--- config.mk ---
export PLATFORM = asap7
export DESIGN_NAME = servo_seq_ctrl_flat
export DESIGN_NICKNAME = d
export VERILOG_FILES = /design/src/rtl/servo_seq_ctrl_pkg.sv /design/src/rtl/servo_seq_ctrl_if.sv /design/src/rtl/servo_seq_ctrl_debounce.sv /design/src/rtl/servo_seq_ctrl.sv /design/src/flat_wrapper.sv
export SDC_FILE = /design/constraint.sdc
export NUM_CORES = 1
export LEC_CHECK = 0
export CORE_AREA = 1 1 8.9 9.1
export CORNER = TC
export DETAILED_ROUTE_END_ITERATION = 8
export DIE_AREA = 0 0 9.9 10.1
export DONT_BUFFER_PORTS = 1
export GPL_TIMING_DRIVEN = 0
export SYNTH_ARGS = -nofsm -noshare
export SYNTH_HDL_FRONTEND = slang
export SYNTH_SLANG_ARGS = --single-unit
--- constraint.sdc ---
# times in ps, capacitances in fF
create_clock -name clk -period 930 [get_ports clk]
set_input_delay 46.5 -clock clk [delete_from_list [all_inputs] [get_ports clk]]
set_output_delay 46.5 -clock clk [all_outputs]
set_load 0.5 [all_outputs]
--- src/rtl/servo_seq_ctrl_pkg.sv ---
// Shared definitions for the servo command path.
// The pulse generator reuses the same selection codes.
//   state_t   : sequencer states
//   SEL_*     : width-select codes driven on sel
//   cnt_width : counter width for a counter that must hold 0..limit-1
package servo_pkg;

    typedef enum logic [1:0] {
        IDLE    = 2'd0,
        POS_MAX = 2'd1,
        POS_MID = 2'd2,
        RETURN  = 2'd3
    } state_t;

    localparam logic [1:0] SEL_1MS   = 2'd0;
    localparam logic [1:0] SEL_2MS   = 2'd1;
    localparam logic [1:0] SEL_1P5MS = 2'd2;

    function automatic int unsigned cnt_width(input int unsigned limit);
        return (limit > 1) ? $clog2(limit) : 1;
    endfunction

endpackage

--- src/rtl/servo_seq_ctrl_if.sv ---
// Command/status bundle between the motor-test logic and servo_seq_ctrl.
//   btn  : raw push button, active high, asynchronous
//   stop : synchronous abort, active high
//   sel  : width select to the pulse generator
//   busy : sequence running
//   done : one-cycle pulse on normal completion
// master = command side, slave = servo_seq_ctrl.
interface servo_seq_ctrl_if;

    logic       btn;
    logic       stop;
    logic [1:0] sel;
    logic       busy;
    logic       done;

    modport master (output btn, stop, input sel, busy, done);
    modport slave  (input btn, stop, output sel, busy, done);

endinterface

--- src/rtl/servo_seq_ctrl_debounce.sv ---
// Button conditioner: two-flop synchronizer plus tick-based stability counter.
//   clk, rst_n : clock, synchronous active-low reset
//   i_btn      : raw button
//   i_tick     : 1 ms tick strobe
//   o_press    : one-cycle pulse on a debounced 0->1 transition
module btn_debounce
    import servo_pkg::*;
#(
    parameter int unsigned DEBOUNCE_MS = 20
) (
    input  logic clk,
    input  logic rst_n,
    input  logic i_btn,
    input  logic i_tick,
    output logic o_press
);

    localparam int unsigned     SW        = cnt_width(DEBOUNCE_MS);
    localparam logic [SW-1:0]   STAB_LAST = SW'(DEBOUNCE_MS - 1);

    logic          r_sync1;
    logic          r_sync2;
    logic          r_level;
    logic          r_press;
    logic [SW-1:0] r_stab;
    logic          w_accept;

    // Accepting on the tick that would take the count to DEBOUNCE_MS keeps
    // the counter inside its own width.
    assign w_accept = (r_sync2 != r_level) && i_tick && (r_stab == STAB_LAST);

    always_ff @(posedge clk) begin
        if (!rst_n) begin
            r_sync1 <= 1'b0;
            r_sync2 <= 1'b0;
            r_level <= 1'b0;
            r_press <= 1'b0;
            r_stab  <= '0;
        end else begin
            r_sync1 <= i_btn;
            r_sync2 <= r_sync1;
            r_press <= w_accept && r_sync2;
            if (r_sync2 == r_level) begin
                r_stab <= '0;
            end else if (i_tick) begin
                if (r_stab == STAB_LAST) begin
                    r_level <= r_sync2;
                    r_stab  <= '0;
                end else begin
                    r_stab <= r_stab + 1'b1;
                end
            end
        end
    end

    assign o_press = r_press;

endmodule

--- src/rtl/servo_seq_ctrl.sv ---
// Servo command sequencer: on each debounced press steps sel through
// 2 ms -> 1.5 ms -> 1 ms, holding each position HOLD_MS ticks.
//   clk, rst_n : clock, synchronous active-low reset
//   bus        : slave side of servo_seq_ctrl_if (btn, stop in; sel, busy, done out)
// Parameters: TICK_DIV clk cycles per tick, DEBOUNCE_MS and HOLD_MS in ticks.
module servo_seq_ctrl
    import servo_pkg::*;
#(
    parameter int unsigned TICK_DIV    = 50000,
    parameter int unsigned DEBOUNCE_MS = 20,
    parameter int unsigned HOLD_MS     = 1000
) (
    input  logic               clk,
    input  logic               rst_n,
    servo_seq_ctrl_if.slave    bus
);

    localparam int unsigned   TW        = cnt_width(TICK_DIV);
    localparam logic [TW-1:0] TICK_LAST = TW'(TICK_DIV - 1);
    localparam int unsigned   HW        = cnt_width(HOLD_MS);
    localparam logic [HW-1:0] HOLD_LAST = HW'(HOLD_MS - 1);

    logic [TW-1:0] r_tick_cnt;
    logic [HW-1:0] r_hold_cnt;
    state_t        r_state;
    state_t        w_state_nxt;
    logic [1:0]    r_sel;
    logic          r_busy;
    logic          r_done;
    logic [1:0]    w_sel_nxt;
    logic          w_busy_nxt;
    logic          w_done_nxt;
    logic          w_tick;
    logic          w_press;
    logic          w_hold_done;

    // Free-running prescaler, never realigned to the sequence.
    assign w_tick = (r_tick_cnt == TICK_LAST);

    always_ff @(posedge clk) begin
        if (!rst_n) begin
            r_tick_cnt <= '0;
        end else if (w_tick) begin
            r_tick_cnt <= '0;
        end else begin
            r_tick_cnt <= r_tick_cnt + 1'b1;
        end
    end

    btn_debounce #(
        .DEBOUNCE_MS (DEBOUNCE_MS)
    ) u_debounce (
        .clk     (clk),
        .rst_n   (rst_n),
        .i_btn   (bus.btn),
        .i_tick  (w_tick),
        .o_press (w_press)
    );

    assign w_hold_done = w_tick && (r_hold_cnt == HOLD_LAST);

    // State register, hold counter and registered outputs.
    always_ff @(posedge clk) begin
        if (!rst_n) begin
            r_state    <= IDLE;
            r_hold_cnt <= '0;
            r_sel      <= SEL_1MS;
            r_busy     <= 1'b0;
            r_done     <= 1'b0;
        end else begin
            r_state <= w_state_nxt;
            r_sel   <= w_sel_nxt;
            r_busy  <= w_busy_nxt;
            r_done  <= w_done_nxt;
            if (w_state_nxt != r_state) begin
                r_hold_cnt <= '0;
            end else if ((r_state != IDLE) && w_tick) begin
                r_hold_cnt <= r_hold_cnt + 1'b1;
            end
        end
    end

    // Next state; stop overrides everything, including a coincident press.
    always_comb begin
        w_state_nxt = r_state;
        if (bus.stop) begin
            w_state_nxt = IDLE;
        end else begin
            case (r_state)
                IDLE:    if (w_press)     w_state_nxt = POS_MAX;
                POS_MAX: if (w_hold_done) w_state_nxt = POS_MID;
                POS_MID: if (w_hold_done) w_state_nxt = RETURN;
                RETURN:  if (w_hold_done) w_state_nxt = IDLE;
                default:                  w_state_nxt = IDLE;
            endcase
        end
    end

    // Outputs decoded from the next state so they land on the same edge.
    always_comb begin
        w_sel_nxt  = SEL_1MS;
        w_busy_nxt = 1'b0;
        w_done_nxt = (r_state == RETURN) && (w_state_nxt == IDLE) && !bus.stop;
        case (w_state_nxt)
            POS_MAX: begin
                w_sel_nxt  = SEL_2MS;
                w_busy_nxt = 1'b1;
            end
            POS_MID: begin
                w_sel_nxt  = SEL_1P5MS;
                w_busy_nxt = 1'b1;
            end
            RETURN: begin
                w_sel_nxt  = SEL_1MS;
                w_busy_nxt = 1'b1;
            end
            default: ;
        endcase
    end

    assign bus.sel  = r_sel;
    assign bus.busy = r_busy;
    assign bus.done = r_done;

endmodule

--- src/flat_wrapper.sv ---
// flat-port wrapper written by rule: the top's interface ports become plain ports
module servo_seq_ctrl_flat import servo_pkg::*;
#(
    parameter int unsigned TICK_DIV    = 50000,
    parameter int unsigned DEBOUNCE_MS = 20,
    parameter int unsigned HOLD_MS     = 1000
)
  (clk, rst_n, bus_btn, bus_stop, bus_sel, bus_busy, bus_done);
  servo_seq_ctrl_if bus_i ();
  input  logic clk;
  input  logic rst_n;
  input wire logic [$bits(bus_i.btn)-1:0] bus_btn;
  input wire logic [$bits(bus_i.stop)-1:0] bus_stop;
  output wire logic [$bits(bus_i.sel)-1:0] bus_sel;
  output wire logic [$bits(bus_i.busy)-1:0] bus_busy;
  output wire logic [$bits(bus_i.done)-1:0] bus_done;
  assign bus_i.btn = bus_btn;
  assign bus_i.stop = bus_stop;
  assign bus_sel = bus_i.sel;
  assign bus_busy = bus_i.busy;
  assign bus_done = bus_i.done;
  servo_seq_ctrl #(.TICK_DIV(TICK_DIV), .DEBOUNCE_MS(DEBOUNCE_MS), .HOLD_MS(HOLD_MS)) u_core (.clk(clk), .rst_n(rst_n), .bus(bus_i));
endmodule
==> flow_summary.toml, run 1 <==
[worst_setup_path]
cp.required_ps = 983
path_cells = "OR4x1, OR5x1, OR4x1, AO221x1, BUFx3, OA211x2"
crit_top_cell = "OR4x1"
r2r_end = "u_core.r_hold_cnt[8]"
reg2reg_depth = 6
reg2reg_slack_ps = 553
worst_setup_path_end_kind = "flop"
slowest_stage = "DFFHQNx1"
r2r_start = "u_core.r_tick_cnt[0]"
arrival_ps = 430
path_buf_inv = 1
critPathTopFamily = "simple AND/OR/NAND/NOR gates"
crit_type = "flop to flop"
startpoint_type = "flop"
slowest_delay_ps = 77
cp_max_fo = 10

[timing]
setup_viol = 0
maxSlewViolCount = 0
final-hold-violation-count = 0
tightest_slew_ps = 55.3
rsz0062_at_grt = "false"
min_period_ps = 377
min_period_over_period = 0.406
finalClockSkew_ps = 5.50
fmax_ghz = 2.65
slew-limit-headroom = 0.827
fin_setup_tns_ps = 0

[finish]
instances_no_fill = 278
utilization = 0.502
area.growth.synth_to_final_pct = 11.0
final_common_cell = "DFFHQNx1"
num-nets-final = 223
n_antenna_cell = 0
final_cell_mix = "DFFHQNx1, AND3x1, INVx1, OR3x1, AND2x2"
final-seq-area_um2 = 12.0
fillCellCount = 311
multi_input_area_um2 = 14.3
drive_above_1_share = 0.268

[clock_network]
insertion_delay_ps = 55
numClockSinks = 41
ctsResizeCount = 0
cts_tree = "built"
htree_levels = 2
cts_root_buf = "BUFx2"
clockBufferDepth = 2
clkSlewWorstSetupHoldPaths_ps = 40
numCtsBuffers = 5

[logic_synthesis]
syn-num-nets = 214
yosys-top-cells-area = "DFFHQNx1, AND3x1, OR3x1, AND2x2, OAI21x1"
yosysSeqAreaShare = 0.431
ys_ff_latch = 41
syn_area_per_cell_um2 = 0.132
synth_cells = 210
yosysUniqueCellTypes = 23
yosysWarnings = 1
synth_top_area_frac = 0.431
synth_top_area_cell = "DFFHQNx1"
synth_area_um2 = 27.7

[power]
p_int_w = 0.0000787
p_leak_nw = 27.2
power_density_nw_per_um2 = 3180
ir_worst_vdd_mv = 0.800
pwr-share-comb = 0.029
switching_share = 0.196
clockPowerShare = 0.433
p_seq_frac = 0.538
p_sw_w = 0.0000192

[global_routing]
grt_pass1_vias = 1671
grt_usage = 0.0548
grt_pass1_wl_um = 716
overflow = 0
grt_max_degree = 14

[floorplan]
dieHeight_um = 10.1
rows = 29
initial_core_util = 0.452
dieArea_um2 = 100
core-area_um2 = 61.3
die_x_um = 9.90
pin_count = 8

[min_path]
hp-class = "primary input to flop"
hold_depth = 2
worstHoldStart = "rst_n"
hold_end = "u_core.r_tick_cnt[4]"

[placed_design]
port_buffers = 0
dp.cells = 268
hpwl_um = 309
gp_congestion = 0.530

[drt]
drt_iter0_markers = 51
vias = 1835
drcViolationCount = 0
avgRoutedWirePerCell_um = 1.49
totalWireLength_um = 415
detail-route-antenna-nets = 0
dr.pass1.iters = 3
viasPerCell = 6.60

[run_status]
status = "finished clean"

[job]
maxCapViolCount = 0
==> synthesized netlist by cell type <==
library cell,n
DFFHQNx1,41
AND3x1,24
INVx1,20
OR3x1,17
AND2x2,16
NAND2x1,14
OAI21x1,12
OR5x1,12
OR4x1,8
BUFx2,7
OA211x2,7
OR2x2,7
XOR2x2,6
AND4x1,4
OA21x2,3
AND5x1,2
AO21x1,2
NOR2x1,2
XNOR2x2,2
AO221x1,1
BUFx3,1
NAND3x1,1
NOR3x1,1
==> worst max path at each step <==
stage	end	from	depth (start not counted)
floorplan	u_core.r_hold_cnt[7]	u_core.r_tick_cnt[0]	6
global placement	u_core.r_hold_cnt[7]	u_core.r_tick_cnt[0]	6
detailed placement	u_core.r_hold_cnt[8]	u_core.r_tick_cnt[0]	6
CTS	u_core.r_hold_cnt[8]	u_core.r_tick_cnt[0]	6
global route	u_core.r_hold_cnt[8]	u_core.r_tick_cnt[0]	6
finish	u_core.r_hold_cnt[8]	u_core.r_tick_cnt[0]	6
==> power groups by stage <==
stage          combinational [W]  clock (W)  sequential (W)
2_1_floorplan         0.00000241          0       0.0000550
3_3_place_gp          0.00000262          0       0.0000551
3_5_place_dp          0.00000268          0       0.0000551
4_1_cts               0.00000276  0.0000429       0.0000527
5_1_grt               0.00000299  0.0000445       0.0000527
6_report              0.00000282  0.0000425       0.0000527
==> timing repair <==
item,CTS,global route
setup buffers,0,0
hold endpoints to repair,1,1
hold buffers,1,1
setup endpoints to repair,0,0
==> sequential cells by signal, indices dropped and copies added (netlist names) <==
register / flops
u_core.u_debounce.o_press: 1
u_core.u_debounce.r_stab: 5
u_core.u_debounce.r_sync2: 1
u_core.bus.sel: 2
u_core.r_tick_cnt: 16
u_core.r_state: 2
u_core.bus.busy: 1
u_core.bus.done: 1
u_core.r_hold_cnt: 10
u_core.u_debounce.r_sync1: 1
u_core.u_debounce.r_level: 1
==> routing by layer <==
metal  vias to the layer above  GRT usage  routed length [um]
M1                         762          -                   -
M2                         996      0.116                 169
M3                          65      0.113                 212
M4                          12     0.0195                  22
M5                           0     0.0186                  10
M6                           0          0                   0
M7                           -          0                   0
==> stage by stage <==
stage | instance area [um2] | total power, W | setup WS (ps) | hold WS, ps
floorplan | 27.7 | 0.0000575 | 590 | 52.5
global placement | 29.4 | 0.0000577 | 567 | 52.6
detailed placement | 29.4 | 0.0000578 | 563 | 52.8
CTS | 30.7 | 0.0000984 | 555 | 1.14
global route | 30.8 | 0.000100 | 545 | 0.405
finish | 30.8 | 0.0000980 | 553 | 4.34
==> final cells by class <==
type,count,share of cell area
plain buffers,8,0.0194
clock buffers,8,0.0393
inverters,20,0.0284
multi-input cells,141,0.465
flip-flops and latches,41,0.388
well taps,58,0.0550
repair buffers,2,0.00474
==> logic make-up after synthesis <==
group,after synthesis,share of synthesized area
AOI/OAI and AO/OA,25,0.103
xor gates and xnor gates,8,0.0463
buffers and inverters,28,0.0531
DFF,41,0.431
and+or+nand+nor,108,0.367
Note: power is estimated with default switching activity, not from simulation.
==> run 2: changes to the inputs <==
==> constraint.sdc (replaced) <==
# times in ps, capacitances in fF
create_clock -name clk -period 380 [get_ports clk]
set_input_delay 19 -clock clk [delete_from_list [all_inputs] [get_ports clk]]
set_output_delay 19 -clock clk [all_outputs]
set_load 0.5 [all_outputs]
==> run 2 against run 1 <==
Net effect:
- global-route usage up 0.094 points
- register-to-register slack got worse by 540 ps
- critical path type unchanged
- critical path depth unchanged
==> flow_summary.toml, run 2 (same netlist as run 1, synthesis figures left out) <==
[floorplan]
core-area_um2 = 61.3
pin_count = 8
dieHeight_um = 10.1
dieArea_um2 = 100
initial_core_util = 0.452
rows = 29
die_x_um = 9.90

[finish]
final_common_cell = "DFFHQNx1"
top_register = "u_core.r_tick_cnt"
n_antenna_cell = 0
num-nets-final = 231
largest_reg_flops = 16
drive_above_1_share = 0.294
utilization = 0.512
largestRegisters = "u_core.r_tick_cnt x16, u_core.r_hold_cnt x10, u_core.u_debounce.r_stab x5"
final_cell_mix = "DFFHQNx1, AND3x1, INVx1, BUFx2, OR3x1"
fin_area_um2 = 31.4
area.growth.synth_to_final_pct = 13.2

[timing]
fmax_ghz = 2.71
finalClockSkew_ps = 5.61
maxSlewViolCount = 0
slew-limit-headroom = 0.828
final-hold-violation-count = 0
rsz0062_at_grt = "false"
fin_setup_tns_ps = 0
min_period_ps = 369
setup_viol = 0
tightest_slew_ps = 54.9
min_period_over_period = 0.971

[worst_setup_path]
path_cells = "OR4x1, OR5x1, OR4x1, AO221x1, BUFx3, OA211x2"
startpoint_type = "flop"
cp.required_ps = 433
slowest_stage = "DFFHQNx1"
crit_type = "flop to flop"
slowest_delay_ps = 72
path_buf_inv = 1
arrival_ps = 422
cp_max_fo = 10
crit_top_cell = "OR4x1"
worst_setup_path_end_kind = "flop"
critPathTopFamily = "simple AND/OR/NAND/NOR gates"

[drt]
drt_iter0_markers = 54
detail-route-antenna-nets = 0
vias = 1873
totalWireLength_um = 426
avgRoutedWirePerCell_um = 1.49
dr.pass1.iters = 4
drcViolationCount = 0
wl_m2_um = 172
viasPerCell = 6.55
wl_m4_um = 22
route.m3.wl_um = 220

[placed_design]
hpwl_um = 309
dpl_cell_area_um2 = 29.4
port_buffers = 0
gp_congestion = 0.530

[global_routing]
overflow = 0
grt_pass1_wl_um = 729
grt_max_degree = 14
grt_pass1_vias = 1716
grt_usage = 0.0558

[job]
maxCapViolCount = 0

[clock_network]
cts_tree = "built"
htree_levels = 2
numCtsBuffers = 5
clkSlewWorstSetupHoldPaths_ps = 40
numClockSinks = 41
clockBufferDepth = 2
ctsResizeCount = 0
insertion_delay_ps = 55
cts_root_buf = "BUFx2"

[run_status]
status = "finished clean"

[power]
ir_worst_vdd_mv = 1.97
power_density_nw_per_um2 = 7710
p_leak_nw = 27.9

[min_path]
hp-class = "primary input to flop"
## run 2: final cells by class
class	count	area (um2)
timing repair buffer	10	0.758
inverter	20	0.875
multi-input combinational	141	14.3
clock buffer	8	1.21
buffer	8	0.598
tap	58	1.69
fill	313	29.9
sequential	41	12.0
## run 2: path summary, 6_finish.rpt
kind	end	start	slack (ps)	cells past startpoint
setup reg to reg	u_core.r_hold_cnt[8]	u_core.r_tick_cnt[2]	11	6
hold reg to reg	u_core.u_debounce.r_sync2	u_core.u_debounce.r_sync1	59	2
setup / recovery	u_core.r_hold_cnt[8]	u_core.r_tick_cnt[2]	11	6
hold / removal	u_core.r_state[0]	bus_stop	6	4
## run 2: worst reg2reg max path: stages (launching register included)
cell      delay (ps)
DFFHQNx1          72
OR4x1             59
OR5x1             71
OR4x1             60
AO221x1           38
BUFx3             26
OA211x2           41
## run 2: metal layers
layer,share of wire,vias up,global-route usage
M7,0,-,0
M6,0,0,0
M5,0.021,0,0.0181
M4,0.052,13,0.0195
M3,0.52,64,0.116
M2,0.40,1018,0.117
M1,-,778,-
## run 2: what timing repair did
action | 4_1_cts | 5_1_grt
endpoints found under the hold margin | 14 | 1
hold buffers | 7 | 1
setup endpoints to repair | 0 | 2
setup buffers | 0 | 2
## run 2: metrics by stage
step	total power, W	cells	setup WS, ps	hold slack, ps
detailed placement	0.000141	268	12.6	25.3
CTS	0.000242	283	5.45	1.44
global route	0.000247	286	3.11	3.09
global placement	0.000141	268	16.8	25.1
floorplan	0.000141	210	40.2	25.0
finish	0.000242	286	11.0	5.63
## run 2: power by group
part,internal (W),switching [W],total [W]
Combinational,0.00000514,0.00000441,0.00000956
Clock,0.0000614,0.0000428,0.000104
Sequential,0.000128,0.000000674,0.000128
==> run 3: changes to the inputs <==
--- a/config.mk
+++ b/config.mk
@@ -5,12 +5,15 @@
 export SDC_FILE = /design/constraint.sdc
 export NUM_CORES = 1
 export LEC_CHECK = 0
-export CORE_AREA = 1 1 8.9 9.1
+export CELL_PAD_IN_SITES_DETAIL_PLACEMENT = 1
+export CELL_PAD_IN_SITES_GLOBAL_PLACEMENT = 2
+export CORE_AREA = 1 1 9.3 9.5
 export CORNER = TC
 export DETAILED_ROUTE_END_ITERATION = 8
-export DIE_AREA = 0 0 9.9 10.1
+export DIE_AREA = 0 0 10.3 10.5
 export DONT_BUFFER_PORTS = 1
 export GPL_TIMING_DRIVEN = 0
+export PLACE_DENSITY_LB_ADDON = 0.1
 export SYNTH_ARGS = -nofsm -noshare
 export SYNTH_HDL_FRONTEND = slang
 export SYNTH_SLANG_ARGS = --single-unit
==> run 3 against run 2 <==
Net effect:
- global-route usage decreased by 0.095 points
- count of clock-buffer cells in the layout unchanged
- setup slack improved by 1.2 ps
- power down 11%
- final area down 1.5%
- clock power decreased by 24%
- sequential power hardly changed
- final cell count grew 0.35%
==> flow_summary.toml, run 3 (same netlist as run 1, synthesis figures left out) <==
[run_status]
status = "finished clean"

[timing]
maxSlewViolCount = 0
fin_setup_tns_ps = 0
min_period_over_period = 0.968
fmax_ghz = 2.72
setup_viol = 0
finalClockSkew_ps = 5.44
slew-limit-headroom = 0.829
min_period_ps = 368
final-hold-violation-count = 0
tightest_slew_ps = 54.8
rsz0062_at_grt = "false"

[finish]
top_register = "u_core.r_tick_cnt"
fin_area_um2 = 30.9
n_antenna_cell = 0
final_common_cell = "DFFHQNx1"
instances_no_fill = 287
final_cell_mix = "DFFHQNx1, AND3x1, INVx1, BUFx2, OR3x1"
multi_input_area_um2 = 14.3
drive_above_1_share = 0.284
fillCellCount = 437
utilization = 0.447
largestRegisters = "u_core.r_tick_cnt x16, u_core.r_hold_cnt x10, u_core.u_debounce.r_stab x5"
num-nets-final = 228
final-seq-area_um2 = 12.0
area.growth.synth_to_final_pct = 11.5
largest_reg_flops = 16

[drt]
drt_iter0_markers = 46
vias = 1823
wl_m4_um = 14
route.m3.wl_um = 239
viasPerCell = 6.35
totalWireLength_um = 456
detail-route-antenna-nets = 0
dr.pass1.iters = 2
wl_m2_um = 190
drcViolationCount = 0
avgRoutedWirePerCell_um = 1.59

[floorplan]
initial_core_util = 0.401
dieHeight_um = 10.5
core-area_um2 = 69.2
pin_count = 8
die_x_um = 10.3
rows = 31
dieArea_um2 = 108

[clock_network]
insertion_delay_ps = 54
clockBufferDepth = 2
ctsResizeCount = 0
clkSlewWorstSetupHoldPaths_ps = 38
cts_root_buf = "BUFx2"
numClockSinks = 41
cts_tree = "built"
numCtsBuffers = 5
htree_levels = 2

[placed_design]
dp.cells = 272
gp_congestion = 0.489
port_buffers = 0
hpwl_um = 341
dpl_cell_area_um2 = 29.5

[power]
p_leak_nw = 27.0
power_density_nw_per_um2 = 6990
power_w = 0.000216
ir_worst_vdd_mv = 1.55

[worst_setup_path]
cp_max_fo = 10
worst_setup_path_end_kind = "flop"
path_buf_inv = 1
slowest_delay_ps = 75
arrival_ps = 421
crit_type = "flop to flop"
slowest_stage = "DFFHQNx1"
startpoint_type = "flop"
critPathTopFamily = "simple AND/OR/NAND/NOR gates"
crit_top_cell = "OR4x1"
path_cells = "OR4x1, OR5x1, OR4x1, AO221x1, BUFx3, OA211x2"
cp.required_ps = 433

[job]
maxCapViolCount = 0

[global_routing]
overflow = 0
grt_pass1_vias = 1803
grt_usage = 0.0548
grt_max_degree = 13
grt_pass1_wl_um = 775

[min_path]
hp-class = "primary input to flop"
## run 3: what timing repair did
item | CTS | global route
setup buffers | 0 | 1
setup endpoints to repair | 0 | 2
hold buffers | 6 | 0
endpoints found under the hold margin | 13 | 0
## run 3: worst paths after layout
path / start / to / slack [ps] / depth (start not counted)
hold reg to reg: u_core.u_debounce.r_sync1 / u_core.u_debounce.r_sync2 / 60 / 2
setup reg to reg: u_core.r_tick_cnt[1] / u_core.r_hold_cnt[8] / 12 / 6
setup / recovery: u_core.r_tick_cnt[1] / u_core.r_hold_cnt[8] / 12 / 6
hold / removal: bus_stop / u_core.r_state[1] / 2 / 4
## run 3: metal layers
| metal | vias to the layer above | global-route usage | share of wire |
|---|---|---|---|
| M1 | 772 | - | - |
| M2 | 1009 | 0.110 | 0.42 |
| M3 | 32 | 0.119 | 0.52 |
| M4 | 10 | 0.0173 | 0.031 |
| M5 | 0 | 0.0199 | 0.024 |
| M6 | 0 | 0 | 0 |
| M7 | - | 0 | 0 |
## run 3: layout make-up
cell class / count / share of cell area
buffer: 8 / 0.0193
clock buffer: 8 / 0.0274
inverter: 20 / 0.0283
multi-input combinational: 141 / 0.463
sequential: 41 / 0.387
tap: 62 / 0.0585
timing repair buffer: 7 / 0.0170
## run 3: tightest hold or removal path: stages
cell,delay [ps]
BUFx2,13
INVx1,7
AND3x1,15
AO21x1,20
## run 3: per-stage QoR
stage	setup WS, ps	hold slack (ps)
floorplan	40.2	25.0
global placement	17.2	25.1
detailed placement	14.9	25.4
CTS	10.5	0.738
global route	3.60	0.120
finish	12.2	2.15
## run 3: report_power, final
group | internal [W] | leakage, nW | switching (W) | total, W
Clock | 0.0000379 | 1.02 | 0.0000409 | 0.0000789
Combinational | 0.00000446 | 17.0 | 0.00000370 | 0.00000818
Sequential | 0.000128 | 9.00 | 0.00000117 | 0.000129
